`config.mk`:
```
export PLATFORM = asap7
export DESIGN_NAME = axa_fetch
export DESIGN_NICKNAME = d
export VERILOG_FILES = /design/src/rtl/axa_pkg.sv /design/src/rtl/axa_fetch_fifo.sv /design/src/rtl/axa_fetch.sv
export SDC_FILE = /design/constraint.sdc
export NUM_CORES = 1
export LEC_CHECK = 0
export BUFFER_PORTS_ARGS = -buffer_cell BUFx2_ASAP7_75t_R
export CORE_MARGIN = 1.2
export CORE_UTILIZATION = 36
export CORNER = BC
export DETAILED_ROUTE_END_ITERATION = 10
export PLACE_DENSITY_LB_ADDON = 0.1
export SETUP_SLACK_MARGIN = 15.0
export SYNTH_ARGS = -nofsm -noshare
export SYNTH_HDL_FRONTEND = slang
export SYNTH_SLANG_ARGS = --single-unit
```
`constraint.sdc`:
```
# times in ps, capacitances in fF
create_clock -name clk -period 290 [get_ports clk]
set_input_delay 14.5 -clock clk [delete_from_list [all_inputs] [get_ports clk]]
set_output_delay 14.5 -clock clk [all_outputs]
set_load 0.5 [all_outputs]
```
`src/rtl/axa_pkg.sv`:
```
// axa_pkg: definitions shared by the AXA fetch unit.
//   WORD          - datapath width (instruction word and PC)
//   OP_*          - 6-bit major opcode constants
//   NOP_INST      - instruction word delivered when the queue is empty
//   fetch_entry_t - one prefetch queue record {inst, pc, lastpc, fwd}
//   step_pc()     - next sequential PC, forward or reverse, wrapping at 2^WORD
package axa_pkg;

    localparam int WORD = 16;

    localparam logic [5:0] OP_ADD  = 6'b000000;
    localparam logic [5:0] OP_SUB  = 6'b000001;
    localparam logic [5:0] OP_LOAD = 6'b010000;
    localparam logic [5:0] OP_STOR = 6'b010001;
    localparam logic [5:0] OP_BRA  = 6'b100000;
    localparam logic [5:0] OP_JMP  = 6'b100001;
    localparam logic [5:0] OP_SYS  = 6'b111000;
    localparam logic [5:0] OP_FAIL = 6'b111001;
    localparam logic [5:0] OP_NOP  = 6'b111010;

    // Opcode in the top six bits, operand field zero-filled.
    localparam logic [WORD-1:0] NOP_INST = {OP_NOP, 10'b00_0000_0000};

    typedef struct packed {
        logic [WORD-1:0] inst;
        logic [WORD-1:0] pc;
        logic [WORD-1:0] lastpc;
        logic            fwd;
    } fetch_entry_t;

    // Value held by every unoccupied queue slot, so an empty head reads NOP.
    localparam fetch_entry_t EMPTY_ENTRY = '{
        inst:   NOP_INST,
        pc:     16'h0000,
        lastpc: 16'h0000,
        fwd:    1'b0
    };

    // Sequential PC step; plain modular add/subtract gives FFFF+1=0000 and 0000-1=FFFF.
    function automatic logic [WORD-1:0] step_pc(input logic [WORD-1:0] pc, input logic fwd);
        logic [WORD-1:0] nxt;
        if (fwd) begin
            nxt = pc + 16'h0001;
        end else begin
            nxt = pc - 16'h0001;
        end
        return nxt;
    endfunction

endpackage

```
`src/rtl/axa_fetch_fifo.sv`:
```
// axa_fetch_fifo: shifting prefetch queue whose head is always slot 0.
//   clk, reset      - clock, asynchronous active-low reset
//   push/push_entry - append an entry (ignored when full and not popping)
//   pop             - remove the head (ignored when empty)
//   flush           - discard every entry; takes priority over push
//   head            - slot 0, straight from a register; EMPTY_ENTRY when empty
//   count           - number of occupied slots
module axa_fetch_fifo
    import axa_pkg::*;
#(
    parameter  int DEPTH = 4,
    localparam int CW    = $clog2(DEPTH) + 1
) (
    input  logic         clk,
    input  logic         reset,
    input  logic         push,
    input  fetch_entry_t push_entry,
    input  logic         pop,
    input  logic         flush,
    output fetch_entry_t head,
    output logic [CW-1:0] count
);

    fetch_entry_t    slot_q  [DEPTH];
    fetch_entry_t    slot_d  [DEPTH];
    fetch_entry_t    shift_s [DEPTH];
    logic [CW-1:0]   count_q;
    logic [CW-1:0]   count_d;
    logic [CW-1:0]   widx_s;
    logic            pop_s;
    logic            push_s;

    // Next-state queue contents: shift on pop, write behind the last live slot on push.
    always_comb begin
        pop_s  = pop && (count_q != CW'(0));
        push_s = push && (pop_s || (count_q < CW'(DEPTH)));
        // Unused slots always refill with EMPTY_ENTRY so the head is NOP when empty.
        for (int i = 0; i < DEPTH; i++) begin
            if (pop_s) begin
                shift_s[i] = (i == DEPTH - 1) ? EMPTY_ENTRY : slot_q[(i + 1) % DEPTH];
            end else begin
                shift_s[i] = slot_q[i];
            end
        end
        widx_s = pop_s ? (count_q - CW'(1)) : count_q;
        if (flush) begin
            for (int i = 0; i < DEPTH; i++) begin
                slot_d[i] = EMPTY_ENTRY;
            end
            count_d = CW'(0);
        end else begin
            for (int i = 0; i < DEPTH; i++) begin
                slot_d[i] = (push_s && (widx_s == CW'(i))) ? push_entry : shift_s[i];
            end
            count_d = count_q + CW'(push_s) - CW'(pop_s);
        end
    end

    // Queue storage and occupancy registers.
    always_ff @(posedge clk or negedge reset) begin
        if (!reset) begin
            for (int i = 0; i < DEPTH; i++) begin
                slot_q[i] <= EMPTY_ENTRY;
            end
            count_q <= CW'(0);
        end else begin
            for (int i = 0; i < DEPTH; i++) begin
                slot_q[i] <= slot_d[i];
            end
            count_q <= count_d;
        end
    end

    assign head  = slot_q[0];
    assign count = count_q;

endmodule

```
`src/rtl/axa_fetch.sv`:
```
// axa_fetch: instruction prefetch unit with a DEPTH-entry queue.
//   clk, reset                 - clock, asynchronous active-low reset
//   im_rd, im_addr, im_data    - instruction memory port; data returns one cycle after im_rd
//   fwd                        - 1 steps the PC forward, 0 steps it backward
//   redirect, redirect_target  - taken branch/jump: flush queue, kill the read, reload the PC
//   stop                       - stop issuing reads; in-flight data and the queue still drain
//   out_valid, out_ready       - head handshake towards decode
//   out_inst/out_pc/out_lastpc/out_fwd - head entry fields
//   count                      - occupied queue entries
module axa_fetch
    import axa_pkg::*;
#(
    parameter  int          DEPTH    = 4,
    parameter  logic [15:0] RESET_PC = 16'h0000,
    localparam int          CW       = $clog2(DEPTH) + 1
) (
    input  logic          clk,
    input  logic          reset,
    output logic          im_rd,
    output logic [15:0]   im_addr,
    input  logic [15:0]   im_data,
    input  logic          fwd,
    input  logic          redirect,
    input  logic [15:0]   redirect_target,
    input  logic          stop,
    output logic          out_valid,
    input  logic          out_ready,
    output logic [15:0]   out_inst,
    output logic [15:0]   out_pc,
    output logic [15:0]   out_lastpc,
    output logic          out_fwd,
    output logic [CW-1:0] count
);

    logic [15:0]   pc_q, pc_d;
    logic [15:0]   lastpc_q, lastpc_d;
    logic [15:0]   popped_pc_q, popped_pc_d;
    logic          inflight_q, inflight_d;
    logic [15:0]   req_pc_q, req_pc_d;
    logic [15:0]   req_lastpc_q, req_lastpc_d;
    logic          req_fwd_q, req_fwd_d;
    logic [CW:0]   occ_s;
    logic          issue_s;
    logic          pop_s;
    logic          push_s;
    logic [CW-1:0] count_s;
    fetch_entry_t  head_s;
    fetch_entry_t  push_entry_s;

    // Issue/pop/push decisions. An outstanding read already owns a queue slot.
    always_comb begin
        occ_s   = {1'b0, count_s} + {{CW{1'b0}}, inflight_q};
        issue_s = reset && !stop && !redirect && (occ_s < (CW + 1)'(DEPTH));
        pop_s   = out_valid && out_ready;
        // A redirect kills the read whose data is on im_data this cycle.
        push_s  = inflight_q && !redirect;
        push_entry_s = '{inst: im_data, pc: req_pc_q, lastpc: req_lastpc_q, fwd: req_fwd_q};
    end

    // Next PC, lastpc and the attributes captured with each issued read.
    always_comb begin
        pc_d         = pc_q;
        lastpc_d     = lastpc_q;
        req_pc_d     = req_pc_q;
        req_lastpc_d = req_lastpc_q;
        req_fwd_d    = req_fwd_q;
        inflight_d   = issue_s;
        popped_pc_d  = pop_s ? head_s.pc : popped_pc_q;
        if (redirect) begin
            pc_d = redirect_target;
            // A pop on the same edge is the most recent one, so its pc wins.
            lastpc_d = pop_s ? head_s.pc : popped_pc_q;
        end else if (issue_s) begin
            pc_d = step_pc(pc_q, fwd);
        end else begin
            pc_d = pc_q;
        end
        if (issue_s) begin
            req_pc_d     = pc_q;
            req_lastpc_d = lastpc_q;
            req_fwd_d    = fwd;
        end else begin
            req_pc_d     = req_pc_q;
            req_lastpc_d = req_lastpc_q;
            req_fwd_d    = req_fwd_q;
        end
    end

    // Fetch-control state registers.
    always_ff @(posedge clk or negedge reset) begin
        if (!reset) begin
            pc_q         <= RESET_PC;
            lastpc_q     <= 16'h0000;
            popped_pc_q  <= 16'h0000;
            inflight_q   <= 1'b0;
            req_pc_q     <= 16'h0000;
            req_lastpc_q <= 16'h0000;
            req_fwd_q    <= 1'b0;
        end else begin
            pc_q         <= pc_d;
            lastpc_q     <= lastpc_d;
            popped_pc_q  <= popped_pc_d;
            inflight_q   <= inflight_d;
            req_pc_q     <= req_pc_d;
            req_lastpc_q <= req_lastpc_d;
            req_fwd_q    <= req_fwd_d;
        end
    end

    axa_fetch_fifo #(.DEPTH(DEPTH)) u_fifo (
        .clk        (clk),
        .reset      (reset),
        .push       (push_s),
        .push_entry (push_entry_s),
        .pop        (pop_s),
        .flush      (redirect),
        .head       (head_s),
        .count      (count_s)
    );

    assign im_rd      = issue_s;
    assign im_addr    = pc_q;
    assign count      = count_s;
    assign out_valid  = (count_s != CW'(0));
    assign out_inst   = head_s.inst;
    assign out_pc     = head_s.pc;
    assign out_lastpc = head_s.lastpc;
    assign out_fwd    = head_s.fwd;

endmodule
```
Yosys cells after proc, flatten, opt, wreduce, memory -nomap -nowiden --
Index checks and enable logic that the tools add are counted.
Operators by class: div/mod/pow operators 0, bitwise gates (word level) 0, mux-type cells 15, multipliers 0, shift operators 0, $lt $le $gt $ge 2, reductions and logical operators 21, equal/unequal tests 3, add/sub/neg operators 6
Operators by type and width (number):
- 49-bit two-way mux | 8
- 196-bit two-way mux | 1
- 16-bit two-way mux | 4
- 16-bit by 1-bit adder with 16-bit output, second input constant | 1
- 16-bit by 1-bit subtractor with 16-bit output, second input constant | 1
- 3-bit nonzero test | 5
- 1-bit logical AND | 11
- 3-bit by 2-bit equality test with 1-bit output, second input constant | 2
- 3-bit two-way mux | 2
- 3-bit by 1-bit adder with 4-bit output | 1
- 4-bit by 3-bit less-than comparator with 1-bit output, second input constant | 1
- 3-bit by 1-bit adder with 3-bit output | 1
- 3-bit by 1-bit equality test with 1-bit output, second input constant | 1
- 3-bit zero test | 1
- 3-bit less-than comparator, second input constant | 1
- 3-bit by 1-bit subtractor with 3-bit output | 1
- 3-bit by 1-bit subtractor with 3-bit output, second input constant | 1
- 1-bit zero test | 2
- 2-bit nonzero test | 1
- 1-bit logical OR | 1
Storage, ports and cells: memories kept 0, input port bits 38, latch bits 0, register bits 281, bits in writable memories 0, word-level logic and storage cells 71, bits in read-only memories 0, output and inout port bits 70

Logic depth before layout (Yosys ltp) --
Gate-level depths: netlist of run 1.
depth in word-level cells 8, depth in mapped cells 9, gate-level depth less buffers 8

Modules after synthesis --
Synthesis of run 1 repeated with hierarchy kept, for this count alone.
Second synthesis, totals: cell total of the unflattened synthesis 1468, area total of the unflattened synthesis 216.863 um^2
By module, submodules not included:
- axa_fetch_fifo | area an instance 153.688 um^2, instances 1, seq. area each 75.437 um^2, cells an instance 1028
- axa_fetch | area an instance 63.175 um^2, instances 1, seq. area each 31.085 um^2, cells an instance 440

Least setup slack after synthesis of run 1 --
OpenSTA, ideal clock, no wires.
path kind register -> register, from reg pc_q[1] (netlist: im_addr[1]), to reg pc_q[14] (netlist: im_addr[14]), slack 54.0 ps, buffers on the path 0, data required time 284.1 ps, library setup time 5.9 ps, clock period less this slack 236.0 ps, cell stages (with the launch flop) 8, arrival time 230.0 ps, cell sequence DFFASRHQNx1 FAx1 INVx1 OR4x1 AO22x1 OR4x1 AO31x2 AO222x2
Between the ends: longest elaborated chain between the ends 4, elaborated cells on any way between the ends 5, those cells by class 2 x add/sub; 3 x mux
Ends and longest elaborated chain:
- from (decl) | line axa_fetch.sv:35 | logic [15:0] pc_q, pc_d;
- from (signal assigned) | line axa_fetch.sv:100 | pc_q <= pc_d;
- 16-bit by 1-bit subtractor with 16-bit output or 16-bit by 1-bit adder with 16-bit output (tied branches) | line axa_pkg.sv:45, axa_pkg.sv:43
- 16-bit two-way mux (*) | line axa_pkg.sv:42 | if (fwd) begin
- 16-bit two-way mux (*) | line axa_fetch.sv:73 | end else if (issue_s) begin
- 16-bit two-way mux (*) | line axa_fetch.sv:69 | if (redirect) begin
Every way passes the cells marked *; elsewhere a longest branch is shown, timed or not. The select of a mux whose other input is x is not followed. A chain may end at the register's enable or synchronous reset.

Final worst setup path of run 1 --
Same ends and word-level chain as after synthesis.

==> metrics.md, run 1 <==
| Metric | Value |
|---|---|
| Status | `completed` |
| Via/cell ratio | `7.42` |
| Area of placed instances | `243 µm²` |
| Root Driver | `BUFx8` |
| Share of cells above drive strength 1 | `35.9%` |
| FP Rows | `91` |
| Relative slew slack | `4.95%` |
| Syn Inst Count | `1,536` |
| Synth cell count leaders | `281 x DFFASRHQNx1, 141 x OA21x2, 139 x INVx1, 126 x NOR2x1, 112 x AND2x2` |
| Net Sw Power | `1.88 mW` |
| Multi-input logic area | `99.5 µm²` |
| Pint | `3.48 mW` |
| Detailed-route via count | `16,153` |
| Vias in the first global route | `14,440` |
| Diode count | `0` |
| Setup TNS | `0 ps` |
| Sequential share of power | `36.9%` |
| Iter 0 DRT Violations | `363` |
| Fin crit period | `265 ps` |
| Worst-path clk slew | `14 ps` |
| Maximum clock frequency | `3770 MHz` |
| DR pass1 iterations | `4` |
| Min-delay src | `stop` |
| CTS sink cnt | `281` |
| Hold Crit Depth | `5` |
| Fin area | `260 µm²` |
| Area leader, netlist | `DFFASRHQNx1` |
| DRC | `0` |
| Leakage | `128 nW` |
| # port buffers | `107` |
| # fillers | `3,086` |
| Synth-to-layout area growth | `16.3%` |
| Num CTS Buffers | `17` |
| Worst hold path class | `primary input to register` |
| Part of the cycle the worst path needs | `91.5%` |
| GRT overflow | `0` |
| Worst EP required | `352 ps` |
| CTS tree | `built` |
| Layout Nets | `2,025` |
| WP data arrival | `327 ps` |
| ANT nets after route | `0` |
| First-pass GRT wire length | `8.27 mm` |
| Die area | `745 µm²` |
| Synth Area per Inst | `0.145 µm²` |
| Worst R2R Setup Slack | `25 ps` |
| Die X | `27.3 µm` |
| Largest net degree at the start of global routing | `119` |
| Worst hold endpoint | `inflight_q` |
| Most common cell in the synthesized netlist | `DFFASRHQNx1` |
| Combinational power share | `41.8%` |
| Final Power | `5.36 mW` |
| Sequential cell area | `107 µm²` |
| Worst slew pin tran | `304 ps` |
| Async SR Flop Fraction | `100%` |
| R2R Path Start | `im_addr[1]` |
| Final Hold Fails | `0` |
| Syn Std Cell Area | `223 µm²` |
| Max clock buf depth | `3` |
| Reg2reg end | `im_addr[14]` |
| Power share of the clock group | `21.4%` |
| Finished Core Util | `42.5%` |
| Initial Util | `36.6%` |
| Number of H-tree levels | `1` |
| Gpl congestion | `0.550` |
| Worst-Skew Late Latency | `70 ps` |
| DP HPWL | `3.39 mm` |
| Fin Clk Skew | `7.09 ps` |
| Sw frac | `35.1%` |
| Yosys cell types | `46` |
| Die height | `27.3 µm` |
| GRT Util Overall | `8.66%` |
| Share of the synthesized area in the top cell type | `47.7%` |
| Worst Setup Start Kind | `register` |
| Max VDD drop | `0.00789 V` |
| Final setup violation count | `0` |
| Worst Reg2Reg Path Length in Cells | `8` |
| Main flop type after synthesis | `DFFASRHQNx1` |
| CP Max Fanout | `5` |
| RSZ-0062 raised after global routing | `no` |
| Synth area leaders | `DFFASRHQNx1 48%, OA21x2 6.4%, NOR2x1 4.9%` |
| Ports | `108` |
| Core area | `610 µm²` |
| Sequential cell area fraction in the yosys report | `47.7%` |
| Critical path class | `register to register` |
| Max-cap violations | `0` |
| Seq cells post-synth | `281` |
| PwrDens | `20,700 nW/µm²` |
| Slew Limit Fails | `0` |
| Synth Warn # | `1` |
| DRT Wirelength | `5.48 mm` |
| WL per Instance | `2.52 µm` |
| Crit path capture type | `register` |
logic make-up (layout without fill, tap and decap cells):
kind of cell / count (synthesis) / count (layout) / share of synthesized area, %
adder cells (fa/ha/maj): 3 / 3 / 0.242
AO/OA/AOI/OAI: 477 / 477 / 24.1
buffers and inverters: 278 / 457 / 7.68
AND/OR/NAND/NOR: 490 / 490 / 19.7
other: 1 / 281 / 0.0196
flip-flops: 281 / 281 / 47.7
XOR/XNOR: 6 / 6 / 0.431
cell usage in the layout, fill, tap and decap left out, types with 4 or more instances in the layout:
cell | netlist | routed
OA22x2 | 5 | 5
AO222x2 | 5 | 5
XNOR2x2 | 5 | 5
AND3x1 | 43 | 43
OA211x2 | 82 | 82
OAI21x1 | 12 | 12
AO21x1 | 104 | 104
AO221x1 | 37 | 37
AND2x2 | 112 | 112
OA21x2 | 141 | 141
BUFx8 | 0 | 5
AO32x1 | 5 | 5
NOR2x1 | 126 | 126
OR3x1 | 26 | 25
NAND2x1 | 111 | 110
OR2x2 | 35 | 35
AND4x1 | 13 | 13
DFFASRHQNx1 | 281 | 281
BUFx6f | 6 | 21
INVx1 | 139 | 139
NOR3x1 | 4 | 4
BUFx2 | 103 | 232
AOI211x1 | 4 | 4
BUFx3 | 19 | 32
BUFx16f | 0 | 14
OR5x1 | 5 | 5
AOI21x1 | 25 | 25
OR4x1 | 9 | 9
TIEHIx1 | 1 | 281
OAI22x1 | 32 | 32
AO22x1 | 18 | 18
critical path, stage by stage (launching register included):
cell and delay (ps):
DFFASRHQNx1 59, FAx1 32, INVx1 21, OR4x1 28
AO22x1 28, OR4x1 34, AO31x2 16, AO222x2 27
BUFx2 14
registers in the layout, indices dropped and copies added (netlist names):
| register | cells |
|---|---|
| req_pc_q | 16 |
| u_fifo.count | 3 |
| u_fifo.slot_q | 147 |
| im_addr | 16 |
| popped_pc_q | 16 |
| u_fifo.head | 49 |
| req_fwd_q | 1 |
| req_lastpc_q | 16 |
| lastpc_q | 16 |
| inflight_q | 1 |
power groups by stage:
stage	sequential [mW]	combinational [mW]	clock [mW]
finish	1.98	2.24	1.15
detailed placement	2.02	2.17	0
CTS	1.98	2.24	1.17
global route	2.00	2.35	1.21
global placement	2.02	2.17	0
floorplan	1.93	1.91	0
worst max path at each step:
stage | start | to | slack, ps | depth (start not counted)
after floorplan | im_addr[1] | im_addr[14] | 54 | 7
after global placement | u_fifo.count[2] | lastpc_q[0] | 37 | 7
after detailed placement | u_fifo.count[1] | lastpc_q[8] | 34 | 7
after CTS | u_fifo.count[1] | im_rd | 24 | 5
after global routing | im_addr[1] | im_addr[14] | 18 | 8
final | im_addr[1] | im_addr[14] | 25 | 8
final cells by class:
| class | instances | share of cell area (%) |
|---|---|---|
| clock buffer | 22 | 2.27 |
| clock inverter | 7 | 0.376 |
| inverter | 144 | 2.47 |
| multi-input combinational | 976 | 38.3 |
| sequential | 281 | 41.0 |
| tap | 182 | 2.04 |
| tie | 281 | 4.73 |
| timing repair buffer | 284 | 8.74 |
per-layer routing:
layer | GRT usage (%) | up-vias | routed length, µm
M3 | 18.3 | 730 | 2740
M5 | 1.27 | 0 | 111
M4 | 1.02 | 108 | 315
M2 | 21.4 | 9501 | 2310
M6 | 0 | 0 | 0
M1 | - | 5814 | -
M7 | 0 | - | 0
through the flow:
stage	instances	hold WS, ps	worst slack, ps
after CTS	2176	0.408	24.3
after global routing	2177	1.98	17.8
after detailed placement	2018	15.2	33.5
after global placement	2018	15.6	37.3
after floorplan	1816	-11.3	54.0
final	2177	1.09	24.7
timing repair:
item,in CTS,in global routing
hold endpoints to repair,148,1
setup buffers,4,0
hold buffers,125,1
resized for setup,0,1
endpoints found under the setup margin,1,1
(Power assumes the default switching activity.)
==> run 2: changes to the inputs <==
Settings changed: CELL_PAD_IN_SITES_DETAIL_PLACEMENT set to 1, CELL_PAD_IN_SITES_GLOBAL_PLACEMENT set to 1, SYNTH_HIERARCHICAL set to 1, SYNTH_MINIMUM_KEEP_SIZE set to 0.
==> run 2 against run 1 <==
Synthesized cell count is 4.4% lower; sequential power is 34% lower; final area is 1.6% lower; final cell count is 2.9% lower; critical path depth is 1 lower; wire length is 0.75% higher; combinational power is 68% lower; worst setup slack worse by 1.3 ps; clock skew is 0.56 ps lower; via count is 1.4% lower; area after synthesis is 2.8% lower; largest power group is now sequential cells.
==> metrics.md, run 2 <==
| Metric | Value |
|---|---|
| WL per Instance | `2.61 µm (+3.8%)` |
| Main flop type after synthesis | `DFFASRHQNx1` |
| Net Sw Power | `1.08 mW (-43%)` |
| PwrDens | `12,500 nW/µm² (-40%)` |
| Worst path slowest cell | `DFFASRHQNx1` |
| Max FFs per register | `147 (unchanged)` |
| CP top delay family | `buffers and inverters` |
| Fin area | `256 µm² (-1.6%)` |
| Synth cell count leaders | `281 x DFFASRHQNx1, 253 x INVx1, 100 x OA21x2, 96 x BUFx2, 96 x NAND2x1` |
| Setup TNS | `0 ps (unchanged)` |
| Synth-to-layout area growth | `17.8%` |
| Area of placed instances | `239 µm² (-1.7%)` |
| Share of cells above drive strength 1 | `26.1% (-9.8 points)` |
| Sequential cell area fraction in the yosys report | `49.1% (+1.4 points)` |
| DR pass1 iterations | `4 (unchanged)` |
| Syn Std Cell Area | `217 µm² (-2.8%)` |
| Final setup violation count | `0 (unchanged)` |
| Ports | `108 (unchanged)` |
| Vias in the first global route | `14,112 (-2.3%)` |
| Worst-path clk slew | `18 ps (+4 ps)` |
| Layout Nets | `1,962 (-3.1%)` |
| Power share of the clock group | `37.2% (+16 points)` |
| CTS sink cnt | `281 (unchanged)` |
| RSZ-0062 raised after global routing | `yes` |
| Yosys cell types | `45 (-2.2%)` |
| Syn Inst Count | `1,468 (-4.4%)` |
| DP HPWL | `3.70 mm (+9.1%)` |
| Largest net degree at the start of global routing | `102 (-14%)` |
| Final Power | `3.19 mW (-40%)` |
| Initial Util | `36.5% (-0.080 points)` |
| Worst Reg2Reg Path Length in Cells | `9 (+1)` |
| Via/cell ratio | `7.54 (+1.6%)` |
| Fin crit period | `267 ps (+1.31 ps)` |
| R2R Path Start | `im_addr[1]` |
| Synth area leaders | `DFFASRHQNx1 49%, OAI22x1 6.1%, INVx1 5.1%` |
| Async SR Flop Fraction | `100% (unchanged)` |
| Die height | `26.9 µm (-1.3%)` |
| Crit path capture type | `primary output` |
| Detailed-route via count | `15,931 (-1.4%)` |
| CP Max Fanout | `11 (+6)` |
| Leakage | `119 nW (-7.0%)` |
| Pint | `2.12 mW (-39%)` |
| Worst hold path class | `primary input to asynchronous set/reset pin` |
| Max clock buf depth | `3 (unchanged)` |
| Synth Warn # | `33 (+32)` |
| Max VDD drop | `0.00585 V (-26%)` |
| Worst slew pin tran | `225 ps (-79.0 ps)` |
| CTS tree | `built` |
| Worst R2R Setup Slack | `24 ps (about the same)` |
| Most frequent cells in the layout | `281 x DFFASRHQNx1, 281 x TIEHIx1, 251 x INVx1, 233 x BUFx2, 100 x OA21x2` |
| Worst EP required | `276 ps (-77 ps)` |
| Number of H-tree levels | `1 (unchanged)` |
| Seq cells post-synth | `281 (unchanged)` |
| Synth Area per Inst | `0.148 µm² (+1.7%)` |
| Num CTS Buffers | `17 (unchanged)` |
| Fin Clk Skew | `6.52 ps (-0.564 ps)` |
| Sequential share of power | `40.6% (+3.7 points)` |
| Critical path class | `register to primary output` |
| Area leader, netlist | `DFFASRHQNx1` |
| Part of the cycle the worst path needs | `92.0% (+0.45 points)` |
| First-pass GRT wire length | `8.31 mm (+0.48%)` |
| Most common cell in the synthesized netlist | `DFFASRHQNx1` |
| Reg2reg end | `im_addr[14]` |
| Core area | `594 µm² (-2.6%)` |
| Combinational power share | `22.2% (-20 points)` |
| Max-cap violations | `0 (unchanged)` |
| Share of the synthesized area in the top cell type | `49.1% (+1.4 points)` |
| Root Driver | `BUFx8` |
| Slew Limit Fails | `0 (unchanged)` |
| Sw frac | `33.7% (-1.4 points)` |
| Iter 0 DRT Violations | `294 (-19%)` |
| Most frequent CP cell | `BUFx3` |
| Worst Setup Start Kind | `register` |
| GRT Util Overall | `8.88% (+0.22 points)` |
| GRT overflow | `0 (unchanged)` |
| # port buffers | `107 (unchanged)` |
| Relative slew slack | `29.6% (+25 points)` |
| WP buf/inv | `5 (+3)` |
| Gpl congestion | `0.564 (+2.6%)` |
| FP Rows | `90 (-1.1%)` |
| Worst-Skew Late Latency | `67 ps (-3 ps)` |
| Die X | `26.9 µm (-1.3%)` |
| Crit path cell chain | `INVx1, BUFx3, AND3x1, OR2x4, INVx2, BUFx3, BUFx2` |
| Max incr delay on CP | `44 ps (-15 ps)` |
| Die area | `726 µm² (-2.6%)` |
| Diode count | `0 (unchanged)` |
| Final Hold Fails | `0 (unchanged)` |
| WP data arrival | `252 ps (-75 ps)` |
| DRC | `0 (unchanged)` |
| DRT Wirelength | `5.52 mm (+0.75%)` |
| Maximum clock frequency | `3750 MHz (-0.49%)` |
| Biggest register | `u_fifo/slot_q` |
| ANT nets after route | `0 (unchanged)` |
| Status | `completed` |
## run 2: cell types whose count changed after synthesis, moves of 12 or more
cell	previous run	this run
AOI21x1	25	13
AO22x1	18	48
OA21x2	141	100
OR2x2	35	9
NOR2x1	126	71
NAND2x1	111	96
OA211x2	82	5
OAI22x1	32	91
INVx1	139	253
AO21x1	104	80
AND3x1	43	9
AND2x2	112	19
AND4x1	13	54
AND5x1	0	46
## run 2: cell families (layout without fill, tap and decap cells)
kind of cell / Yosys count / in the layout / share of synthesized area [%]
AOI/OAI and AO/OA: 433 / 433 / 24.1
buffers and inverters: 392 / 578 / 10.4
and+or+nand+nor: 347 / 347 / 15.4
DFF: 281 / 281 / 49.1
xor gates and xnor gates: 10 / 10 / 0.760
adders and majority gates: 3 / 3 / 0.249
other: 2 / 281 / 0.0403
## run 2: power groups by stage
stage          clock, mW  sequential [mW]  combinational, mW
2_1_floorplan          0             1.29              0.551
3_3_place_gp           0             1.32              0.667
3_5_place_dp           0             1.32              0.671
4_1_cts             1.20             1.30              0.710
5_1_grt             1.24             1.30              0.747
6_report            1.19             1.30              0.708
## run 2: how the worst max path moves through the flow
stage	start	to	slack (ps)	cells past startpoint
after global routing	u_fifo/count[0]	im_rd	15	7
after global placement	im_addr[1]	im_addr[12]	36	8
after floorplan	u_fifo/count[1]	u_fifo/slot_q[128]	9	14
after CTS	u_fifo/count[0]	im_rd	16	7
after detailed placement	im_addr[1]	im_addr[12]	33	8
final	u_fifo/count[0]	im_rd	23	7
## run 2: area by class of cell
cell class              instances  area (µm²)
clock buffers                  25        6.49
clock inverters                 5       0.714
fillers                      3692         339
inverters                     260        11.6
multi-input cells             793        89.7
flip-flops and latches        281         107
well taps                     180        5.25
tie cells                     281        12.3
repair buffers                288        23.0
## run 2: per-layer routing
metal / up-vias / wire length, µm / global-route usage, %
M7: - / 0 / 0
M6: 0 / 0 / 0
M5: 0 / 71 / 1.04
M4: 67 / 354 / 1.62
M3: 659 / 2680 / 17.7
M2: 9524 / 2420 / 23.0
M1: 5681 / - / -
## run 2: stage by stage
step                hold WS (ps)  cells  utilization (%)  setup slack [ps]
finish                      2.06   2113             43.0              23.3
global route               0.255   2113             43.0              14.6
CTS                     0.000430   2113             43.0              16.5
detailed placement          17.7   1957             40.2              33.4
global placement            17.7   1957             40.2              35.8
floorplan                  -11.3   1747                -              9.03
## run 2: worst min-delay path, delay by kind of cell
| kind | cells | cell delay, ps |
|---|---|---|
| buffers and inverters | 5 | 78 |
## run 2: what timing repair did
| action | CTS | global route |
|---|---|---|
| resized for setup | 1 | 1 |
| hold buffers | 126 | 0 |
| pin swaps | 0 | 2 |
| hold endpoints to repair | 174 | 0 |
| setup buffers | 0 | 0 |
| setup endpoints to repair | 1 | 13 |
